$ cat config.mk
export PLATFORM = asap7
export DESIGN_NAME = dlatch_bank_flat
export DESIGN_NICKNAME = d
export VERILOG_FILES = /design/src/rtl/dlatch_bank_pkg.sv /design/src/rtl/dlatch_bank_if.sv /design/src/rtl/dlatch_cell.sv /design/src/rtl/dlatch_bank.sv /design/src/flat_wrapper.sv
export SDC_FILE = /design/constraint.sdc
export NUM_CORES = 1
export LEC_CHECK = 0
export ABC_CLOCK_PERIOD_IN_PS = 172
export BUFFER_PORTS_ARGS = -buffer_cell BUFx2_ASAP7_75t_R
export CAP_MARGIN = 20
export CORE_UTILIZATION = 50
export CORNER = BC
export CTS_CLUSTER_DIAMETER = 5
export DETAILED_ROUTE_END_ITERATION = 10
export PLACE_DENSITY = 0.74
export SYNTH_ARGS = -nofsm -noshare
export SYNTH_HDL_FRONTEND = slang
export SYNTH_SLANG_ARGS = --single-unit
$ cat constraint.sdc
# times in ps, capacitances in fF
create_clock -name clk -period 172 [get_ports clk]
set_input_delay 8.6 -clock clk [delete_from_list [all_inputs] [get_ports clk]]
set_output_delay 8.6 -clock clk [all_outputs]
set_load 1 [all_outputs]
$ cat src/rtl/dlatch_bank_pkg.sv
// dlatch_bank_pkg: shared constants and helpers for the dlatch_bank slice.
//   CNT_W / CNT_MAX : width and saturation value of the per-channel change counters
//   mode_e          : storage mode encoding (edge register or transparent latch)
//   sel_width()     : counter-select width, max(1, $clog2(n))
package dlatch_bank_pkg;

   localparam int unsigned     CNT_W   = 8;
   localparam logic [CNT_W-1:0] CNT_MAX = 8'd255;

   typedef enum logic {
      MODE_EDGE        = 1'b0,
      MODE_TRANSPARENT = 1'b1
   } mode_e;

   function automatic int unsigned sel_width(input int unsigned n);
      return (n <= 2) ? 1 : $clog2(n);
   endfunction

endpackage

$ cat src/rtl/dlatch_bank_if.sv
// dlatch_bank_if: data/control bundle of the storage bank.
//   d, en, clr, freeze, cnt_sel : driven by the master (system side)
//   q, q_n, changed, cnt_out    : driven by the bank (slave side)
interface dlatch_bank_if #(
   parameter int unsigned WIDTH    = 1,
   parameter int unsigned CHANNELS = 4
);
   import dlatch_bank_pkg::*;

   localparam int unsigned SEL_W = sel_width(CHANNELS);

   logic [CHANNELS*WIDTH-1:0] d;
   logic [CHANNELS-1:0]       en;
   logic [CHANNELS-1:0]       clr;
   logic                      freeze;
   logic [SEL_W-1:0]          cnt_sel;
   logic [CHANNELS*WIDTH-1:0] q;
   logic [CHANNELS*WIDTH-1:0] q_n;
   logic [CHANNELS-1:0]       changed;
   logic [CNT_W-1:0]          cnt_out;

   modport master (
      output d, en, clr, freeze, cnt_sel,
      input  q, q_n, changed, cnt_out
   );

   modport slave (
      input  d, en, clr, freeze, cnt_sel,
      output q, q_n, changed, cnt_out
   );

endinterface

$ cat src/rtl/dlatch_cell.sv
// dlatch_cell: one storage channel.
//   clk, rst : clock, synchronous active-high reset
//   d        : channel data in
//   ge       : effective load enable (freeze already applied)
//   clr      : synchronous clear, beats ge
//   q        : visible value (transparent or registered view of st)
//   changed  : registered pulse when st changed at the last edge
//   cnt      : saturating count of changes, cleared only by rst
module dlatch_cell
   import dlatch_bank_pkg::*;
#(
   parameter int unsigned WIDTH       = 1,
   parameter int unsigned TRANSPARENT = 1
) (
   input  logic             clk,
   input  logic             rst,
   input  logic [WIDTH-1:0] d,
   input  logic             ge,
   input  logic             clr,
   output logic [WIDTH-1:0] q,
   output logic             changed,
   output logic [CNT_W-1:0] cnt
);

   localparam bit LATCH = (TRANSPARENT != 0);

   logic [WIDTH-1:0] st;
   logic [WIDTH-1:0] st_next;
   logic             diff;

   always_comb begin
      st_next = st;
      if (rst || clr) st_next = '0;
      else if (ge)    st_next = d;
   end

   assign diff = (st_next != st);

   always_ff @(posedge clk) begin
      st <= st_next;
      if (rst) begin
         changed <= 1'b0;
         cnt     <= '0;
      end else begin
         changed <= diff;
         if (diff && (cnt != CNT_MAX)) cnt <= cnt + 1'b1;
      end
   end

   if (LATCH == bit'(MODE_TRANSPARENT)) begin : g_latch
      // Same priority as st_next, so q shows what the next edge will keep.
      always_comb begin
         q = st;
         if (rst || clr) q = '0;
         else if (ge)    q = d;
      end
   end else begin : g_edge
      assign q = st;
   end

endmodule

$ cat src/rtl/dlatch_bank.sv
// dlatch_bank: CHANNELS independent WIDTH-bit storage cells with per-channel
// clear, change pulses and saturating change counters.
//   clk, rst : clock, synchronous active-high reset
//   bus      : dlatch_bank_if slave (d/en/clr/freeze/cnt_sel in; q/q_n/changed/cnt_out out)
module dlatch_bank
   import dlatch_bank_pkg::*;
#(
   parameter int unsigned WIDTH       = 1,
   parameter int unsigned CHANNELS    = 4,
   parameter int unsigned TRANSPARENT = 1
) (
   input  logic         clk,
   input  logic         rst,
   dlatch_bank_if.slave bus
);

   logic [CHANNELS-1:0] ge;
   logic [CNT_W-1:0]    cnt [CHANNELS];

   // freeze masks loads only; clears still reach the cells.
   assign ge = bus.en & ~{CHANNELS{bus.freeze}};

   for (genvar i = 0; i < CHANNELS; i++) begin : g_ch
      dlatch_cell #(
         .WIDTH       (WIDTH),
         .TRANSPARENT (TRANSPARENT)
      ) u_cell (
         .clk     (clk),
         .rst     (rst),
         .d       (bus.d[i*WIDTH +: WIDTH]),
         .ge      (ge[i]),
         .clr     (bus.clr[i]),
         .q       (bus.q[i*WIDTH +: WIDTH]),
         .changed (bus.changed[i]),
         .cnt     (cnt[i])
      );
   end

   assign bus.q_n = ~bus.q;

   // Out-of-range selects fall through to the zero default.
   always_comb begin
      bus.cnt_out = '0;
      for (int unsigned i = 0; i < CHANNELS; i++) begin
         if (32'(bus.cnt_sel) == i) bus.cnt_out = cnt[i];
      end
   end

endmodule

$ cat src/flat_wrapper.sv
// flat-port wrapper written by rule: the top's interface ports become plain ports
module dlatch_bank_flat import dlatch_bank_pkg::*;
#(
   parameter int unsigned WIDTH       = 1,
   parameter int unsigned CHANNELS    = 4,
   parameter int unsigned TRANSPARENT = 1
)
  (clk, rst, bus_d, bus_en, bus_clr, bus_freeze, bus_cnt_sel, bus_q, bus_q_n, bus_changed, bus_cnt_out);
  dlatch_bank_if #(.WIDTH(WIDTH), .CHANNELS(CHANNELS)) bus_i ();
  input  logic clk;
  input  logic rst;
  input wire logic [$bits(bus_i.d)-1:0] bus_d;
  input wire logic [$bits(bus_i.en)-1:0] bus_en;
  input wire logic [$bits(bus_i.clr)-1:0] bus_clr;
  input wire logic [$bits(bus_i.freeze)-1:0] bus_freeze;
  input wire logic [$bits(bus_i.cnt_sel)-1:0] bus_cnt_sel;
  output wire logic [$bits(bus_i.q)-1:0] bus_q;
  output wire logic [$bits(bus_i.q_n)-1:0] bus_q_n;
  output wire logic [$bits(bus_i.changed)-1:0] bus_changed;
  output wire logic [$bits(bus_i.cnt_out)-1:0] bus_cnt_out;
  assign bus_i.d = bus_d;
  assign bus_i.en = bus_en;
  assign bus_i.clr = bus_clr;
  assign bus_i.freeze = bus_freeze;
  assign bus_i.cnt_sel = bus_cnt_sel;
  assign bus_q = bus_i.q;
  assign bus_q_n = bus_i.q_n;
  assign bus_changed = bus_i.changed;
  assign bus_cnt_out = bus_i.cnt_out;
  dlatch_bank #(.WIDTH(WIDTH), .CHANNELS(CHANNELS), .TRANSPARENT(TRANSPARENT)) u_core (.clk(clk), .rst(rst), .bus(bus_i));
endmodule
$ cat asap7_excerpts/config.mk
# Excerpt of asap7/config.mk
# A value set with ?= is a default, which the design's own settings replace.
export DONT_USE_CELLS          = *x1p*_ASAP7* *xp*_ASAP7*
export DONT_USE_CELLS          += SDF* ICG*
export MIN_ROUTING_LAYER       ?= M2
export MIN_CLK_ROUTING_LAYER   ?= M4
export MAX_ROUTING_LAYER       ?= M7
$ cat asap7_excerpts/tech.lef
# Excerpt of asap7/lef/asap7_tech_1x_201209.lef
LAYER M1
  TYPE ROUTING ;
  DIRECTION VERTICAL ;
  PITCH 0.036 ;
  WIDTH 0.018 ;
END M1
LAYER M2
  TYPE ROUTING ;
  DIRECTION HORIZONTAL ;
  WIDTH 0.018 ;
  PITCH 0.045 0.036 ;
END M2
LAYER M3
  TYPE ROUTING ;
  DIRECTION VERTICAL ;
  PITCH 0.036 ;
  WIDTH 0.018 ;
END M3
LAYER M4
  TYPE ROUTING ;
  DIRECTION HORIZONTAL ;
  PITCH 0.048 ;
  WIDTH 0.024 ;
END M4
LAYER M5
  TYPE ROUTING ;
  DIRECTION VERTICAL ;
  PITCH 0.048 ;
  WIDTH 0.024 ;
END M5
LAYER M6
  TYPE ROUTING ;
  DIRECTION HORIZONTAL ;
  PITCH 0.064 ;
  WIDTH 0.032 ;
END M6
LAYER M7
  TYPE ROUTING ;
  DIRECTION VERTICAL ;
  PITCH 0.064 ;
  WIDTH 0.032 ;
  TYPE ROUTING ;
  DIRECTION VERTICAL ;
END M7
# Excerpt of asap7/lef/asap7sc7p5t_28_R_1x_220121a.lef
SITE asap7sc7p5t
  CLASS CORE ;
  SIZE 0.054 BY 0.270 ;
END asap7sc7p5t
$ cat asap7_excerpts/setRC.tcl
# Excerpt of asap7/setRC.tcl
# kohm/um and fF/um, for estimates until the routed wires are extracted.
set_layer_rc -layer M2 -resistance 4.62311E-02 -capacitance 1.84542E-01
set_layer_rc -layer M3 -resistance 3.63251E-02 -capacitance 1.53955E-01
set_layer_rc -layer M4 -resistance 2.03083E-02 -capacitance 1.89434E-01
set_layer_rc -layer M5 -resistance 1.93005E-02 -capacitance 1.71593E-01
set_layer_rc -layer M6 -resistance 1.18619E-02 -capacitance 1.76146E-01
set_layer_rc -layer M7 -resistance 1.25311E-02 -capacitance 1.47030E-01
set_wire_rc -signal -resistance 3.23151E-02 -capacitance 1.73323E-01
set_wire_rc -clock -resistance 5.13971E-02 -capacitance 1.44549E-01
$ cat asap7_excerpts/cells.lib
/* Parts of the Liberty data used for synthesis and timing (excerpt, values as in the source).
   Cells: for some kinds of gate, the type with the most instances after synthesis (run 1). Some
   cells of the worst setup path after synthesis (run 1) are included. Some of that path's arcs have
   their delay table, with only the index points near the path's slews and loads. Where several
   tables fit an arc's edges, the slowest sets its delay; tables that set no delay on this path are
   left out. Units and nominal conditions, the same in each file, are given once. Other cells,
   attributes and tables are omitted. */
/* asap7/lib/NLDM/asap7sc7p5t_INVBUF_RVT_FF_nldm_220122.lib.gz */
library (asap7sc7p5t_INVBUF_RVT_FF_nldm_211120) {
  delay_model : table_lookup;
  capacitive_load_unit (1,ff);
  leakage_power_unit : "1pW";
  time_unit : "1ps";
  voltage_unit : "1V";
  nom_temperature : 0;
  nom_voltage : 0.77;
  operating_conditions (PVT_0P77V_0C) {
    process : 1;
    temperature : 0;
    voltage : 0.77;
  }
  cell (INVx1_ASAP7_75t_R) {
    area : 0.04374;
    leakage_power () {
      value : 32.6162;
    }
    pin (Y) {
      direction : output;
      function : "!A";
      max_capacitance : 46.08;
    }
    pin (A) {
      direction : input;
      capacitance : 0.683716;
    }
  }
}
/* asap7/lib/NLDM/asap7sc7p5t_OA_RVT_FF_nldm_211120.lib.gz */
library (asap7sc7p5t_OA_RVT_FF_nldm_211120) {
  lu_table_template (delay_template_7x7_x1) {
    variable_1 : input_net_transition;
    variable_2 : total_output_net_capacitance;
  }
  cell (OA211x2_ASAP7_75t_R) {
    area : 0.11664;
    pin (Y) {
      direction : output;
      function : "(A1 * B * C) + (A2 * B * C)";
      max_capacitance : 92.16;
      timing () {
        related_pin : "B";
        timing_sense : positive_unate;
        timing_type : combinational;
        when : "(A1 * A2 * C)";
        cell_fall (delay_template_7x7_x1) {
          index_1 ("5, 10");
          index_2 ("1.44, 2.88");
          values ( \
            "25.5709, 28.4498", \
            "27.1545, 30.0301" \
          );
        }
      }
    }
    pin (A1) {
      direction : input;
      capacitance : 0.541166;
    }
    pin (A2) {
      direction : input;
      capacitance : 0.570419;
    }
    pin (B) {
      direction : input;
      capacitance : 0.437017;
    }
    pin (C) {
      direction : input;
      capacitance : 0.447261;
    }
  }
}
/* asap7/lib/NLDM/asap7sc7p5t_SIMPLE_RVT_FF_nldm_211120.lib.gz */
library (asap7sc7p5t_SIMPLE_RVT_FF_nldm_250407) {
  lu_table_template (delay_template_7x7) {
    variable_1 : input_net_transition;
    variable_2 : total_output_net_capacitance;
  }
  cell (AND2x2_ASAP7_75t_R) {
    area : 0.08748;
    pin (Y) {
      direction : output;
      function : "(A * B)";
      max_capacitance : 92.16;
      timing () {
        related_pin : "B";
        timing_sense : positive_unate;
        timing_type : combinational;
        cell_rise (delay_template_7x7) {
          index_1 ("5, 10, 20");
          index_2 ("1.44, 2.88, 5.76");
          values ( \
            "14.5526, 17.064, 21.3821", \
            "16.0074, 18.5079, 22.8394", \
            "18.674, 21.1732, 25.5252" \
          );
        }
      }
    }
    pin (A) {
      direction : input;
      capacitance : 0.565527;
    }
    pin (B) {
      direction : input;
      capacitance : 0.577011;
    }
  }
  cell (NOR2x1_ASAP7_75t_R) {
    area : 0.08748;
    cell_leakage_power : 45.8729;
    leakage_power () {
      value : 45.8729;
    }
    pin (Y) {
      direction : output;
      function : "(!A * !B)";
      max_capacitance : 46.08;
    }
    pin (A) {
      direction : input;
      capacitance : 1.08944;
    }
    pin (B) {
      direction : input;
      capacitance : 1.10419;
    }
  }
  cell (OR2x2_ASAP7_75t_R) {
    area : 0.08748;
    pin (Y) {
      direction : output;
      function : "(A) + (B)";
      max_capacitance : 92.16;
      timing () {
        related_pin : "A";
        timing_sense : positive_unate;
        timing_type : combinational;
        cell_fall (delay_template_7x7) {
          index_1 ("20, 40");
          index_2 ("1.44, 2.88");
          values ( \
            "20.041, 22.4971", \
            "23.4809, 26.0188" \
          );
        }
      }
    }
    pin (A) {
      direction : input;
      capacitance : 0.574119;
    }
    pin (B) {
      direction : input;
      capacitance : 0.572042;
    }
  }
  cell (OR5x1_ASAP7_75t_R) {
    area : 0.11664;
    pin (Y) {
      direction : output;
      function : "(A) + (B) + (C) + (D) + (E)";
      max_capacitance : 46.08;
      timing () {
        related_pin : "E";
        timing_sense : positive_unate;
        timing_type : combinational;
        cell_fall (delay_template_7x7) {
          index_1 ("10, 20, 40");
          index_2 ("1.44, 2.88, 5.76");
          values ( \
            "35.5111, 40.6736, 49.1681", \
            "36.968, 42.1233, 50.6051", \
            "39.3605, 44.5211, 53.0345" \
          );
        }
      }
    }
    pin (A) {
      direction : input;
      capacitance : 0.56734;
    }
    pin (B) {
      direction : input;
      capacitance : 0.522478;
    }
    pin (C) {
      direction : input;
      capacitance : 0.520474;
    }
    pin (D) {
      direction : input;
      capacitance : 0.52088;
    }
    pin (E) {
      direction : input;
      capacitance : 0.561649;
    }
  }
  cell (XNOR2x2_ASAP7_75t_R) {
    area : 0.16038;
    pin (Y) {
      direction : output;
      function : "(A * B) + (!A * !B)";
      max_capacitance : 92.16;
      timing () {
        related_pin : "B";
        timing_sense : non_unate;
        timing_type : combinational;
        cell_rise (delay_template_7x7) {
          index_1 ("5, 10, 20, 40");
          index_2 ("1.44, 2.88, 5.76");
          values ( \
            "20.2804, 22.5535, 26.6155", \
            "21.748, 24.0141, 28.081", \
            "24.3823, 26.647, 30.717", \
            "27.984, 30.251, 34.3231" \
          );
        }
      }
    }
    pin (A) {
      direction : input;
      capacitance : 1.08224;
    }
    pin (B) {
      direction : input;
      capacitance : 1.01434;
    }
  }
}
/* asap7/lib/NLDM/asap7sc7p5t_SEQ_RVT_FF_nldm_220123.lib */
library (asap7sc7p5t_SEQ_RVT_FF_nldm_220123) {
  lu_table_template (delay_template_7x7) {
    variable_1 : input_net_transition;
    variable_2 : total_output_net_capacitance;
  }
  cell (DFFHQNx1_ASAP7_75t_R) {
    area : 0.2916;
    leakage_power () {
      value : 150.698;
    }
    pin (QN) {
      direction : output;
      function : "IQN";
      max_capacitance : 46.08;
      timing () {
        related_pin : "CLK";
        timing_sense : non_unate;
        timing_type : rising_edge;
        cell_fall (delay_template_7x7) {
          index_1 ("5, 10");
          index_2 ("2.88, 5.76");
          values ( \
            "41.5655, 50.4255", \
            "43.095, 51.954" \
          );
        }
      }
    }
    pin (CLK) {
      direction : input;
      capacitance : 0.52201;
    }
    pin (D) {
      direction : input;
      capacitance : 0.62135;
    }
    ff (IQN,IQNN) {
      clocked_on : "CLK";
      next_state : "!D";
    }
  }
}
# Use of the excerpt's cells after synthesis (run 1)
# synth_cells_by_type
lib_cell	count	total_area_um2
DFFHQNx1	40	11.664
INVx1	34	1.487
NOR2x1	30	2.624
OA211x2	18	2.100
OR2x2	18	1.575
AND2x2	6	0.525
OR5x1	4	0.467
XNOR2x2	2	0.321
types not in the excerpt (22)	143	15.061
total	295	35.823

# Cell delays on the worst setup path before layout (run 1)
# No wires, ideal clock.
# synth_path_start
path_kind	register to register
launch_clk_at_ps	0.0
# synth_path_arcs
lib_cell	pins	edge_in_out	in_slew_ps	load_cap_fF	cell_delay_ps	out_arrival_ps
DFFHQNx1	CLK -> QN	rise -> fall	0.0	3.71	42.6	42.6
OR5x1	E -> Y	fall -> fall	28.6	2.81	42.9	85.5
OR2x2	A -> Y	fall -> fall	22.4	0.87	19.5	105.0
OA211x2	B -> Y	fall -> fall	6.8	2.31	27.9	132.9
XNOR2x2	B -> Y	fall -> rise	13.5	0.58	21.3	154.2
AND2x2	B -> Y	rise -> rise	6.8	0.62	13.7	167.9
# synth_path_end
arrival_ps	167.9
required_time_ps	157.0
slack_ps	-10.9

==> results.rst, run 1 <==
.. list-table::
   :header-rows: 1

   * - Metric
     - Value
   * - Post-DR wirelength/cell
     - around 1.5 um
   * - Async SR Flop Fraction
     - 0%
   * - Post-synthesis cell count
     - slightly below 300
   * - Remaining antenna violation count
     - 0
   * - Sw power
     - 0.169 mW
   * - Total number of vias
     - 2826
   * - Final hold viol count
     - 0
   * - Total number of nets in the final design
     - roughly 400
   * - DP Wirelength
     - ~510 um
   * - Crit Path Max Fanout
     - 4
   * - Total inserted antenna cells
     - 0
   * - Height of the die
     - 10.5 um
   * - # port buffers
     - 36
   * - Switching fraction of total power
     - around a quarter
   * - Drt pass-1 iters
     - 4
   * - Critical path class
     - reg2reg
   * - Width of the chip
     - ~10 um
   * - Clock Skews
     - between 3 and 4 ps
   * - Flop and latch count out of synthesis
     - 40
   * - Critical path endpoint category
     - register
   * - Clock latency on the worst-skew pair
     - about 39 ps
   * - Initial DRC Count
     - 54
   * - Via count normalized by instance count
     - roughly 6.3
   * - Cell variety after synth
     - 30
   * - Count of warnings emitted by yosys
     - 1
   * - Run status
     - completed
   * - Setup TNS
     - 0 ps
   * - Share of synthesized area occupied by flip-flops and latches
     - 32.6%
   * - Power per unit of standard cell area
     - between 10000 and 15000 nW/um2
   * - Clock tree sinks
     - 40
   * - Most common flop cell mapped by yosys
     - DFFHQNx1
   * - Number of buffers added by the clock tree synthesis step
     - 5
   * - CP Data Arrival Time
     - 206 ps
   * - Maximum VDD drop
     - ~0.0035 V
   * - Global placer's final weighted congestion
     - ~0.55
   * - Filler cell count
     - 390
   * - Power share of the sequential group
     - around 56%
   * - Final Slew Violations
     - 0
   * - Clock power share
     - around 29%
   * - Worst EP required
     - 206 ps
   * - Remaining global-route overflow
     - 0
   * - Wire length of the first global-routing pass
     - roughly 1.1 mm
   * - Cell row count
     - 31
   * - Critical Path Start Type
     - register
   * - Number of placed I/O pins
     - 37
   * - Clock edge transition at the registers on the reported setup and hold paths
     - between 20 and 30 ps
   * - Final core area utilization
     - 64.6%
   * - Max Clock Freq
     - 5830 MHz
   * - TritonCTS clock tree
     - done
   * - Crit path time final
     - around 170 ps
   * - DRC violation count after routing
     - 0
   * - Max-Slew Margin vs Limit
     - 83.6%
   * - Overall Global Routing Usage
     - under 10%
   * - Number of global-route vias before repair
     - 2545
   * - Period utilization
     - roughly 100%
   * - H-tree levels
     - 2
   * - Share of cells above drive strength 1
     - between 40% and 50%
   * - Largest net degree at the start of global routing
     - 33
   * - Drt total wl
     - between 600 and 700 um
   * - Initial core utilization
     - 50.8%
   * - Area grow syn2layout
     - 27.1%
   * - Mapped cell area
     - ~36 um2
   * - Die Footprint
     - about 110 um2
   * - # setup viols final
     - 0
   * - Syn nets
     - about 310
   * - Unrepaired setup endpoints after global routing
     - true
   * - Buffers from clock root to sink, at most
     - 2
   * - Internal power
     - 0.467 mW
   * - Avg Synthesized Cell Area
     - around 0.12 um2
   * - Max-cap violations
     - 0
   * - Clock root cell
     - BUFx2
   * - Transition time at the pin with the least slew margin
     - about 52 ps
   * - Type of the tightest min-delay check
     - in2reg
   * - Std-Cell Core Area
     - a little over 70 um2
   * - Leakage power summed over all cells
     - approximately 33 nW
   * - Logic gate share of total power
     - 15.0%
[cell usage after synthesis (3+ instances only)]
library cell  number  share of area [%]
XNOR2x1            4                2.0
OR4x1              9                2.6
NOR2x1            30                7.3
OR2x2             18                4.4
AO21x1            20                4.9
NAND3x1            4                1.8
NAND2x1           10                2.4
OR5x1              4                1.3
NOR3x1             3                1.3
AND2x2             6                1.5
OAI21x1           15                4.9
AOI21x1            8                2.6
AND3x1            11                2.7
DFFHQNx1          40                 33
NOR2x2             4                1.6
OR3x1             16                3.9
INVx1             34                4.2
AO32x1             4                1.3
BUFx2             16                3.3
OA21x2             6                1.7
OA211x2           18                5.9
[what timing repair did]
| action | in CTS | in global routing |
|---|---|---|
| hold endpoints to repair | 5 | 0 |
| hold buffers | 12 | 0 |
| pin swaps | 0 | 6 |
| gates cloned | 0 | 1 |
| endpoints found under the setup margin | 4 | 16 |
| gates resized for setup | 4 | 8 |
| setup buffers | 4 | 13 |
[cells in the final DEF (no fill, tap or decap), drive strengths merged, types with 3 or more instances in the layout]
cell type | synthesis | layout
AND3 | 13 | 13
INV | 35 | 35
OA211 | 18 | 18
NAND3 | 4 | 4
NOR3 | 3 | 3
AND2 | 6 | 6
OA21 | 6 | 6
BUF | 20 | 111
OR2 | 18 | 18
AO21 | 20 | 20
AND5 | 4 | 4
OR5 | 4 | 4
OR4 | 9 | 9
OAI21 | 15 | 15
NAND2 | 10 | 10
XNOR2 | 6 | 6
DFFHQN | 40 | 40
NOR2 | 34 | 35
OR3 | 16 | 16
AOI21 | 8 | 8
AO32 | 4 | 4
[cell type report]
type,count,area [um2],share of cell area (%)
multi-input combinational,201,21.1,46.4
sequential,40,11.7,25.7
inverter,35,1.55,3.39
clock buffer,8,0.627,1.38
timing repair buffer,103,8.70,19.1
tap,62,1.81,3.97
[per-stage QoR]
step                worst slack [ps]  cells  total power [mW]  cell area (um2)  hold WS (ps)
global route                   -3.27    449             0.651             45.5          3.08
CTS                           0.0677    436             0.633             44.2          1.96
detailed placement             -1.64    412             0.457             42.3          32.2
floorplan                      -10.5    295             0.429             35.9          15.0
global placement              0.0403    412             0.456             42.3          31.8
finish                         0.423    449             0.636             45.5          2.75
[kinds of logic after synthesis]
| group | count (synthesis) | share of synthesized area, % |
|---|---|---|
| flops | 40 | 32.6 |
| buf+inv | 55 | 8.87 |
| compound gates | 72 | 21.7 |
| simple gates | 122 | 34.0 |
| xor+xnor | 6 | 2.85 |
[registers in the layout, indices dropped and copies added (netlist names)]
| name | count |
|---|---|
| u_core.g_ch.u_cell.cnt | 32 |
| u_core.g_ch.u_cell.changed | 4 |
| u_core.g_ch.u_cell.st | 4 |
[metal layers]
metal  share of wire (%)  routed length [um]  vias to the layer above  global-route usage (%)
M1                     -                   -                     1185                       -
M2                    42                 288                     1518                    17.4
M3                    47                 320                      113                    14.2
M4                   9.5                  65                       10                    2.98
M5                   1.0                   7                        0                    1.26
M6                     0                   0                        0                       0
M7                     0                   0                        -                       0
[power groups by stage]
stage / combinational [mW] / clock (mW) / sequential, mW
after floorplan: 0.0578 / 0 / 0.371
after global placement: 0.0856 / 0 / 0.370
after detailed placement: 0.0865 / 0 / 0.370
after CTS: 0.0925 / 0.184 / 0.356
after global routing: 0.0995 / 0.195 / 0.356
final: 0.0956 / 0.184 / 0.356
[worst paths after layout]
check	start	endpoint	slack [ps]	cells after the start
worst max register to register	u_core.g_ch[3].u_cell.cnt[3]	u_core.g_ch[3].u_cell.cnt[1]	0.4	5
worst min register to register	u_core.g_ch[3].u_cell.cnt[7]	u_core.g_ch[3].u_cell.cnt[7]	47	2
worst min-delay path	bus_en[2]	u_core.g_ch[2].u_cell.st	3	4
worst max-delay path	u_core.g_ch[3].u_cell.cnt[3]	u_core.g_ch[3].u_cell.cnt[1]	0.4	5
[worst max-delay path, stage by stage, from the launching register on]
cell and delay, ps:
DFFHQNx1 42, OR5x1 42, OR2x2 20, OA211x2 27, XNOR2x2 21, AND2x2 14
Note: power is estimated with default switching activity, not from simulation.
==> run 2, diff against run 1 <==
CAP_MARGIN = 40   (was 20)
CORE_UTILIZATION = 40   (was 50)
PLACE_DENSITY = 0.62   (was 0.74)
==> run 2 against run 1 <==
Compared with the run above:
- the flow now finishes with violations (setup timing)
- register-to-register slack better by 4 ps
- cell area fell by 0.45%
- via count fell by 1.6%
- clock-buffer cell count did not move
- largest cell class unchanged
- total power down 0.92%
- first-iteration DRC count increased by 17%
- hold slack improved by 0.17 ps
==> results.rst, run 2 (synthesized netlist as in run 1, its figures left out) <==
.. list-table::
   :header-rows: 1

   * - Metric
     - Value
   * - Overall Global Routing Usage
     - around 6.2%
   * - Number of buffers added by the clock tree synthesis step
     - 5
   * - Post-layout worst setup margin
     - -0.867 ps
   * - Initial core utilization
     - between 40% and 50%
   * - Via count normalized by instance count
     - a little over 6
   * - # setup viols final
     - 2
   * - CP Data Arrival Time
     - roughly 160 ps
   * - DP Wirelength
     - 516 um
   * - Largest registers in the final layout
     - u_core.g_ch.u_cell.cnt (32), u_core.g_ch.u_cell.changed (4), u_core.g_ch.u_cell.st (4)
   * - Buffers from clock root to sink, at most
     - 2
   * - Violations in the final reports
     - setup timing
   * - Area taken by flip-flops and latches
     - between 10 and 15 um2
   * - Crit path time final
     - ~170 ps
   * - Largest register by flop count
     - u_core.g_ch.u_cell.cnt
   * - Leakage power summed over all cells
     - 33.3 nW
   * - Final hold viol count
     - 0
   * - Filler cell count
     - between 400 and 500
   * - Die Footprint
     - around 130 um2
   * - Clock latency on the worst-skew pair
     - slightly below 40 ps
   * - Most frequent standard cell in the layout excluding fill and tap cells
     - BUFx3
   * - Critical Path Start Type
     - register
   * - Run status
     - finished, violations left
   * - TritonCTS clock tree
     - done
   * - Width of the chip
     - approximately 11 um
   * - Clock edge transition at the registers on the reported setup and hold paths
     - ~26 ps
   * - Drt total wl
     - between 600 and 700 um
   * - Non-filler instance count after layout
     - around 450
   * - Period utilization
     - 101%
   * - Wire length of the first global-routing pass
     - 1.09 mm
   * - Max-Slew Margin vs Limit
     - around 67%
   * - Type of the tightest min-delay check
     - in2reg
   * - Post-DR wirelength/cell
     - 1.48 um
   * - Most used cells in the layout excluding fill and tap cells
     - 56 x BUFx3, 48 x BUFx2, 36 x DFFHQNx1
   * - Total inserted antenna cells
     - 0
   * - Unrepaired setup endpoints after global routing
     - true
   * - Drt pass-1 iters
     - 2
   * - Clock Skews
     - about 3.1 ps
   * - Critical path class
     - reg2out
   * - Initial DRC Count
     - 63
   * - Final non-filler cell area
     - 45.3 um2
   * - Final Slew Violations
     - 0
   * - Height of the die
     - 11.5 um
   * - Flip-flop count of the largest register after layout
     - 32
   * - Crit Path Max Fanout
     - 2
   * - DRC violation count after routing
     - 0
   * - Worst reg2reg setup slack
     - approximately 4.5 ps
   * - Transition time at the pin with the least slew margin
     - between 100 and 150 ps
   * - Worst EP required
     - ~160 ps
   * - Critical path endpoint category
     - primary output
   * - Global placer's final weighted congestion
     - between 0.5 and 0.6
   * - Final-layout worst hold slack
     - around 2.9 ps
   * - Remaining antenna violation count
     - 0
   * - Max-cap violations
     - 0
   * - Cell row count
     - 34
   * - Number of placed I/O pins
     - 37
   * - # port buffers
     - 36
   * - Maximum VDD drop
     - approximately 0.0037 V
   * - Area grow syn2layout
     - 26.5%
   * - Area occupied by multi-input gates
     - ~21 um2
   * - Total number of vias
     - 2781
   * - Number of placed instances with taps included
     - ~420
   * - Clock root cell
     - BUFx2
   * - Placed cell areas
     - 42.3 um2
   * - Std-Cell Core Area
     - between 80 and 90 um2
   * - Clock tree sinks
     - 40
   * - Share of cells above drive strength 1
     - between 40% and 50%
   * - Max Clock Freq
     - between 5000 and 6000 MHz
   * - Remaining global-route overflow
     - 0
   * - H-tree levels
     - 2
   * - Power after layout
     - 0.630 mW
   * - Number of global-route vias before repair
     - roughly 2500
   * - Largest net degree at the start of global routing
     - 33
   * - Total number of nets in the final design
     - 400
   * - Power per unit of standard cell area
     - ~14000 nW/um2
## run 2: power breakdown
group | switching (mW) | leakage [nW] | internal [mW]
Sequential | 0.00231 | 6.77 | 0.353
Clock | 0.113 | 0.391 | 0.0680
Combinational | 0.0497 | 26.1 | 0.0437
## run 2: area by class of cell
| cell class | instances | area share, % |
|---|---|---|
| flip-flops and latches | 40 | 25.9 |
| well taps | 68 | 4.37 |
| multi-input cells | 200 | 46.3 |
| repair buffers | 101 | 18.7 |
| inverters | 35 | 3.41 |
| clock buffers | 8 | 1.38 |
## run 2: path summary, 6_finish.rpt
| check | start | end | cells past startpoint |
|---|---|---|---|
| setup / recovery | u_core.g_ch[2].u_cell.cnt[0] | bus_cnt_out[0] | 5 |
| hold / removal | bus_clr[2] | u_core.g_ch[2].u_cell.st | 4 |
| setup reg to reg | u_core.g_ch[2].u_cell.cnt[0] | u_core.g_ch[2].u_cell.cnt[1] | 5 |
| hold reg to reg | u_core.g_ch[3].u_cell.cnt[7] | u_core.g_ch[3].u_cell.cnt[7] | 2 |
## run 2: metrics by stage
step | worst slack [ps] | util, % | TNS (ps)
global route | -6.50 | 52.6 | -28.3
detailed placement | 2.31 | 49.1 | 0
global placement | 3.38 | 49.1 | 0
finish | -0.867 | 52.6 | -0.963
CTS | -1.83 | 51.8 | -2.59
floorplan | -10.5 | - | -33.5
## run 2: critical path: stages (launching register included)
cell and delay, ps:
DFFHQNx2 47, BUFx6f 14, NAND2x1 5, OA211x2 28
AO21x1 17, BUFx3 13
## run 2: timing repair
item | 4_1_cts | 5_1_grt
gates resized for setup | 6 | 5
pin swaps | 0 | 2
endpoints found under the setup margin | 7 | 10
hold buffers | 12 | 0
setup buffers | 8 | 7
hold endpoints to repair | 4 | 0
## run 2: per-layer routing
metal / vias to the layer above / wire (um) / global-route usage [%]
M1: 1180 / - / -
M7: - / 0 / 0
M2: 1492 / 323 / 15.9
M6: 0 / 0 / 0
M5: 0 / 7 / 1.12
M3: 103 / 287 / 11.1
M4: 6 / 52 / 2.34
==> run 3, diff against run 2 <==
CORE_UTILIZATION = 48   (was 40)
PLACE_DENSITY = 0.72   (was 0.62)
==> run 3 against run 2 <==
Compared with the run above:
- the flow still finishes with violations (setup timing)
- maximum frequency shrank 0.48%
- via count up 1.5%
- first-iteration DRC count grew 43%
- largest cell class unchanged
- critical path type is now reg2reg
- largest power group unchanged
- clock power rose by 3%
==> results.rst, run 3 (synthesized netlist as in run 1, its figures left out) <==
.. list-table::
   :header-rows: 1

   * - Metric
     - Value
   * - Buffers from clock root to sink, at most
     - 2
   * - Via count normalized by instance count
     - 6.30
   * - Max Clock Freq
     - roughly 5800 MHz
   * - Slowest Stage Delay on Critical Path
     - 47 ps
   * - Most used cells in the layout excluding fill and tap cells
     - 57 x BUFx3, 49 x BUFx2, 36 x DFFHQNx1
   * - Maximum VDD drop
     - around 0.0033 V
   * - Post-layout worst setup margin
     - -1.71 ps
   * - Critical path class
     - reg2reg
   * - Std-Cell Core Area
     - between 70 and 80 um2
   * - # setup viols final
     - 4
   * - Final hold viol count
     - 0
   * - Min-Delay Startpoint
     - bus_en[2]
   * - Worst Hold End
     - u_core.g_ch[2].u_cell.st
   * - Critical path, cell by cell
     - OR5x1 > OR2x2 > OA211x2 > XNOR2x1 > AND2x2
   * - Largest register by flop count
     - u_core.g_ch.u_cell.cnt
   * - Final Slew Violations
     - 0
   * - Filler cell count
     - approximately 400
   * - Worst path bufs/invs
     - 0
   * - Number of buffers added by the clock tree synthesis step
     - 5
   * - Non-filler instance count after layout
     - 448
   * - DP Wirelength
     - between 500 and 600 um
   * - Largest registers in the final layout
     - u_core.g_ch.u_cell.cnt (32), u_core.g_ch.u_cell.changed (4), u_core.g_ch.u_cell.st (4)
   * - Hold-critical path depth
     - 4
   * - Number of placed instances with taps included
     - 411
   * - Clock root cell
     - BUFx2
   * - Run status
     - finished, violations left
   * - Worst reg2reg setup slack
     - -2 ps
   * - Cell row count
     - 31
   * - Drt pass-1 iters
     - 4
   * - Total number of nets in the final design
     - approximately 400
   * - Global routing M4 resource utilization
     - between 2 and 3%
   * - Type of the tightest min-delay check
     - in2reg
   * - Clock edge transition at the registers on the reported setup and hold paths
     - ~27 ps
   * - Power per unit of standard cell area
     - around 14000 nW/um2
   * - Initial core utilization
     - between 40% and 50%
   * - Critical path endpoint category
     - register
   * - Remaining antenna violation count
     - 0
   * - Largest net degree at the start of global routing
     - 33
   * - Number of global-route vias before repair
     - 2649
   * - Busiest metal layer after global routing
     - M2
   * - Launch point of the worst reg-to-reg path
     - u_core.g_ch[2].u_cell.cnt[0]
   * - Area occupied by multi-input gates
     - between 20 and 25 um2
   * - M2 track demand over resource in global routing
     - roughly 18%
   * - Die Footprint
     - approximately 110 um2
   * - Number of placed I/O pins
     - 37
   * - Total inserted antenna cells
     - 0
   * - Max-cap violations
     - 0
   * - CP Data Arrival Time
     - roughly 210 ps
   * - Setup TNS
     - -4.25 ps
   * - Unrepaired setup endpoints after global routing
     - true
   * - Violations in the final reports
     - setup timing
   * - Crit. path cell count
     - 5
   * - Period utilization
     - 101%
   * - Leakage power summed over all cells
     - ~33 nW
   * - Critical Path Start Type
     - register
   * - Initial DRC Count
     - 90
   * - Post-DR wirelength/cell
     - 1.56 um
   * - Transition time at the pin with the least slew margin
     - between 100 and 150 ps
   * - Clock tree sinks
     - 40
   * - Overall Global Routing Usage
     - between 7 and 8%
   * - Most frequent standard cell in the layout excluding fill and tap cells
     - BUFx3
   * - Max-Slew Margin vs Limit
     - between 60 and 70%
   * - CP delay by family, top
     - simple AND/OR/NAND/NOR gates
   * - Wire length of the first global-routing pass
     - 1.13 mm
   * - Drt total wl
     - 699 um
   * - # port buffers
     - 36
   * - Path depth of the worst reg2reg path
     - 5
   * - GR M3 Demand/Resource
     - 15.1%
   * - Clock latency on the worst-skew pair
     - between 30 and 40 ps
   * - Total number of vias
     - between 2000 and 3000
   * - Crit path time final
     - between 150 and 200 ps
   * - DRC violation count after routing
     - 0
   * - Final-layout worst hold slack
     - between 2 and 2.5 ps
   * - Height of the die
     - about 11 um
   * - Cell with the largest stage delay on the worst path
     - DFFHQNx2
   * - TritonCTS clock tree
     - done
   * - Terminus of the critical flop-to-flop path
     - u_core.g_ch[2].u_cell.cnt[1]
   * - Area grow syn2layout
     - 26.5%
   * - Share of cells above drive strength 1
     - 45.1%
   * - Final core area utilization
     - between 60% and 70%
   * - Final non-filler cell area
     - ~45 um2
   * - Width of the chip
     - about 11 um
   * - Remaining global-route overflow
     - 0
   * - Flip-flop count of the largest register after layout
     - 32
   * - Worst EP required
     - a little over 200 ps
   * - Crit Path Max Fanout
     - 6
   * - Placed cell areas
     - ~42 um2
   * - Global placer's final weighted congestion
     - ~0.54
   * - H-tree levels
     - 2
   * - Area taken by flip-flops and latches
     - about 12 um2
   * - Clock Skews
     - between 3 and 4 ps
[run 3: cell types whose count changed in the layout (fill, tap and decap cells not counted), sizes merged]
| cell | before | now |
|---|---|---|
| BUF | 109 | 111 |
[run 3: routing by layer]
| metal | routed length, um | vias up |
|---|---|---|
| M4 | 67 | 11 |
| M6 | 0 | 0 |
| M1 | - | 1181 |
| M2 | 283 | 1512 |
| M3 | 338 | 118 |
| M7 | 0 | - |
| M5 | 9 | 0 |
[run 3: worst min-delay path: stages]
cell     delay, ps
BUFx2           14
NAND3x1         10
AOI21x1         10
BUFx2           13
[run 3: power breakdown]
group          switching (mW)  total, mW  internal (mW)
Sequential            0.00231      0.356          0.353
Clock                   0.118      0.186         0.0680
Combinational          0.0506     0.0950         0.0444
Total                   0.171      0.637          0.466
[run 3: how the worst max path moves through the flow]
stage | from | to
after floorplan | u_core.g_ch[3].u_cell.cnt[0] | u_core.g_ch[3].u_cell.cnt[1]
after global placement | u_core.g_ch[3].u_cell.cnt[0] | u_core.g_ch[3].u_cell.cnt[1]
after detailed placement | u_core.g_ch[3].u_cell.cnt[0] | u_core.g_ch[3].u_cell.cnt[1]
after CTS | u_core.g_ch[2].u_cell.cnt[0] | bus_cnt_out[0]
after global routing | u_core.g_ch[2].u_cell.cnt[0] | bus_cnt_out[0]
final | u_core.g_ch[2].u_cell.cnt[0] | u_core.g_ch[2].u_cell.cnt[1]
[run 3: stage by stage]
step | setup slack, ps | total power [mW]
floorplan | -10.5 | 0.429
global placement | 0.0542 | 0.455
detailed placement | -1.61 | 0.456
CTS | -0.812 | 0.635
global route | -6.47 | 0.652
finish | -1.71 | 0.637
[run 3: what timing repair did]
action	4_1_cts	5_1_grt
setup buffers	9	10
endpoints found under the hold margin	4	0
pin swaps	0	5
hold buffers	12	0
gates resized for setup	6	4
setup endpoints to repair	9	15
[run 3: final cells by class]
class	instances	area share [%]
Multi-Input combinational cell	200	46.3
Sequential cell	40	25.9
Timing Repair Buffer	103	19.0
Tap cell	62	3.99
Clock buffer	8	1.38
Inverter	35	3.41
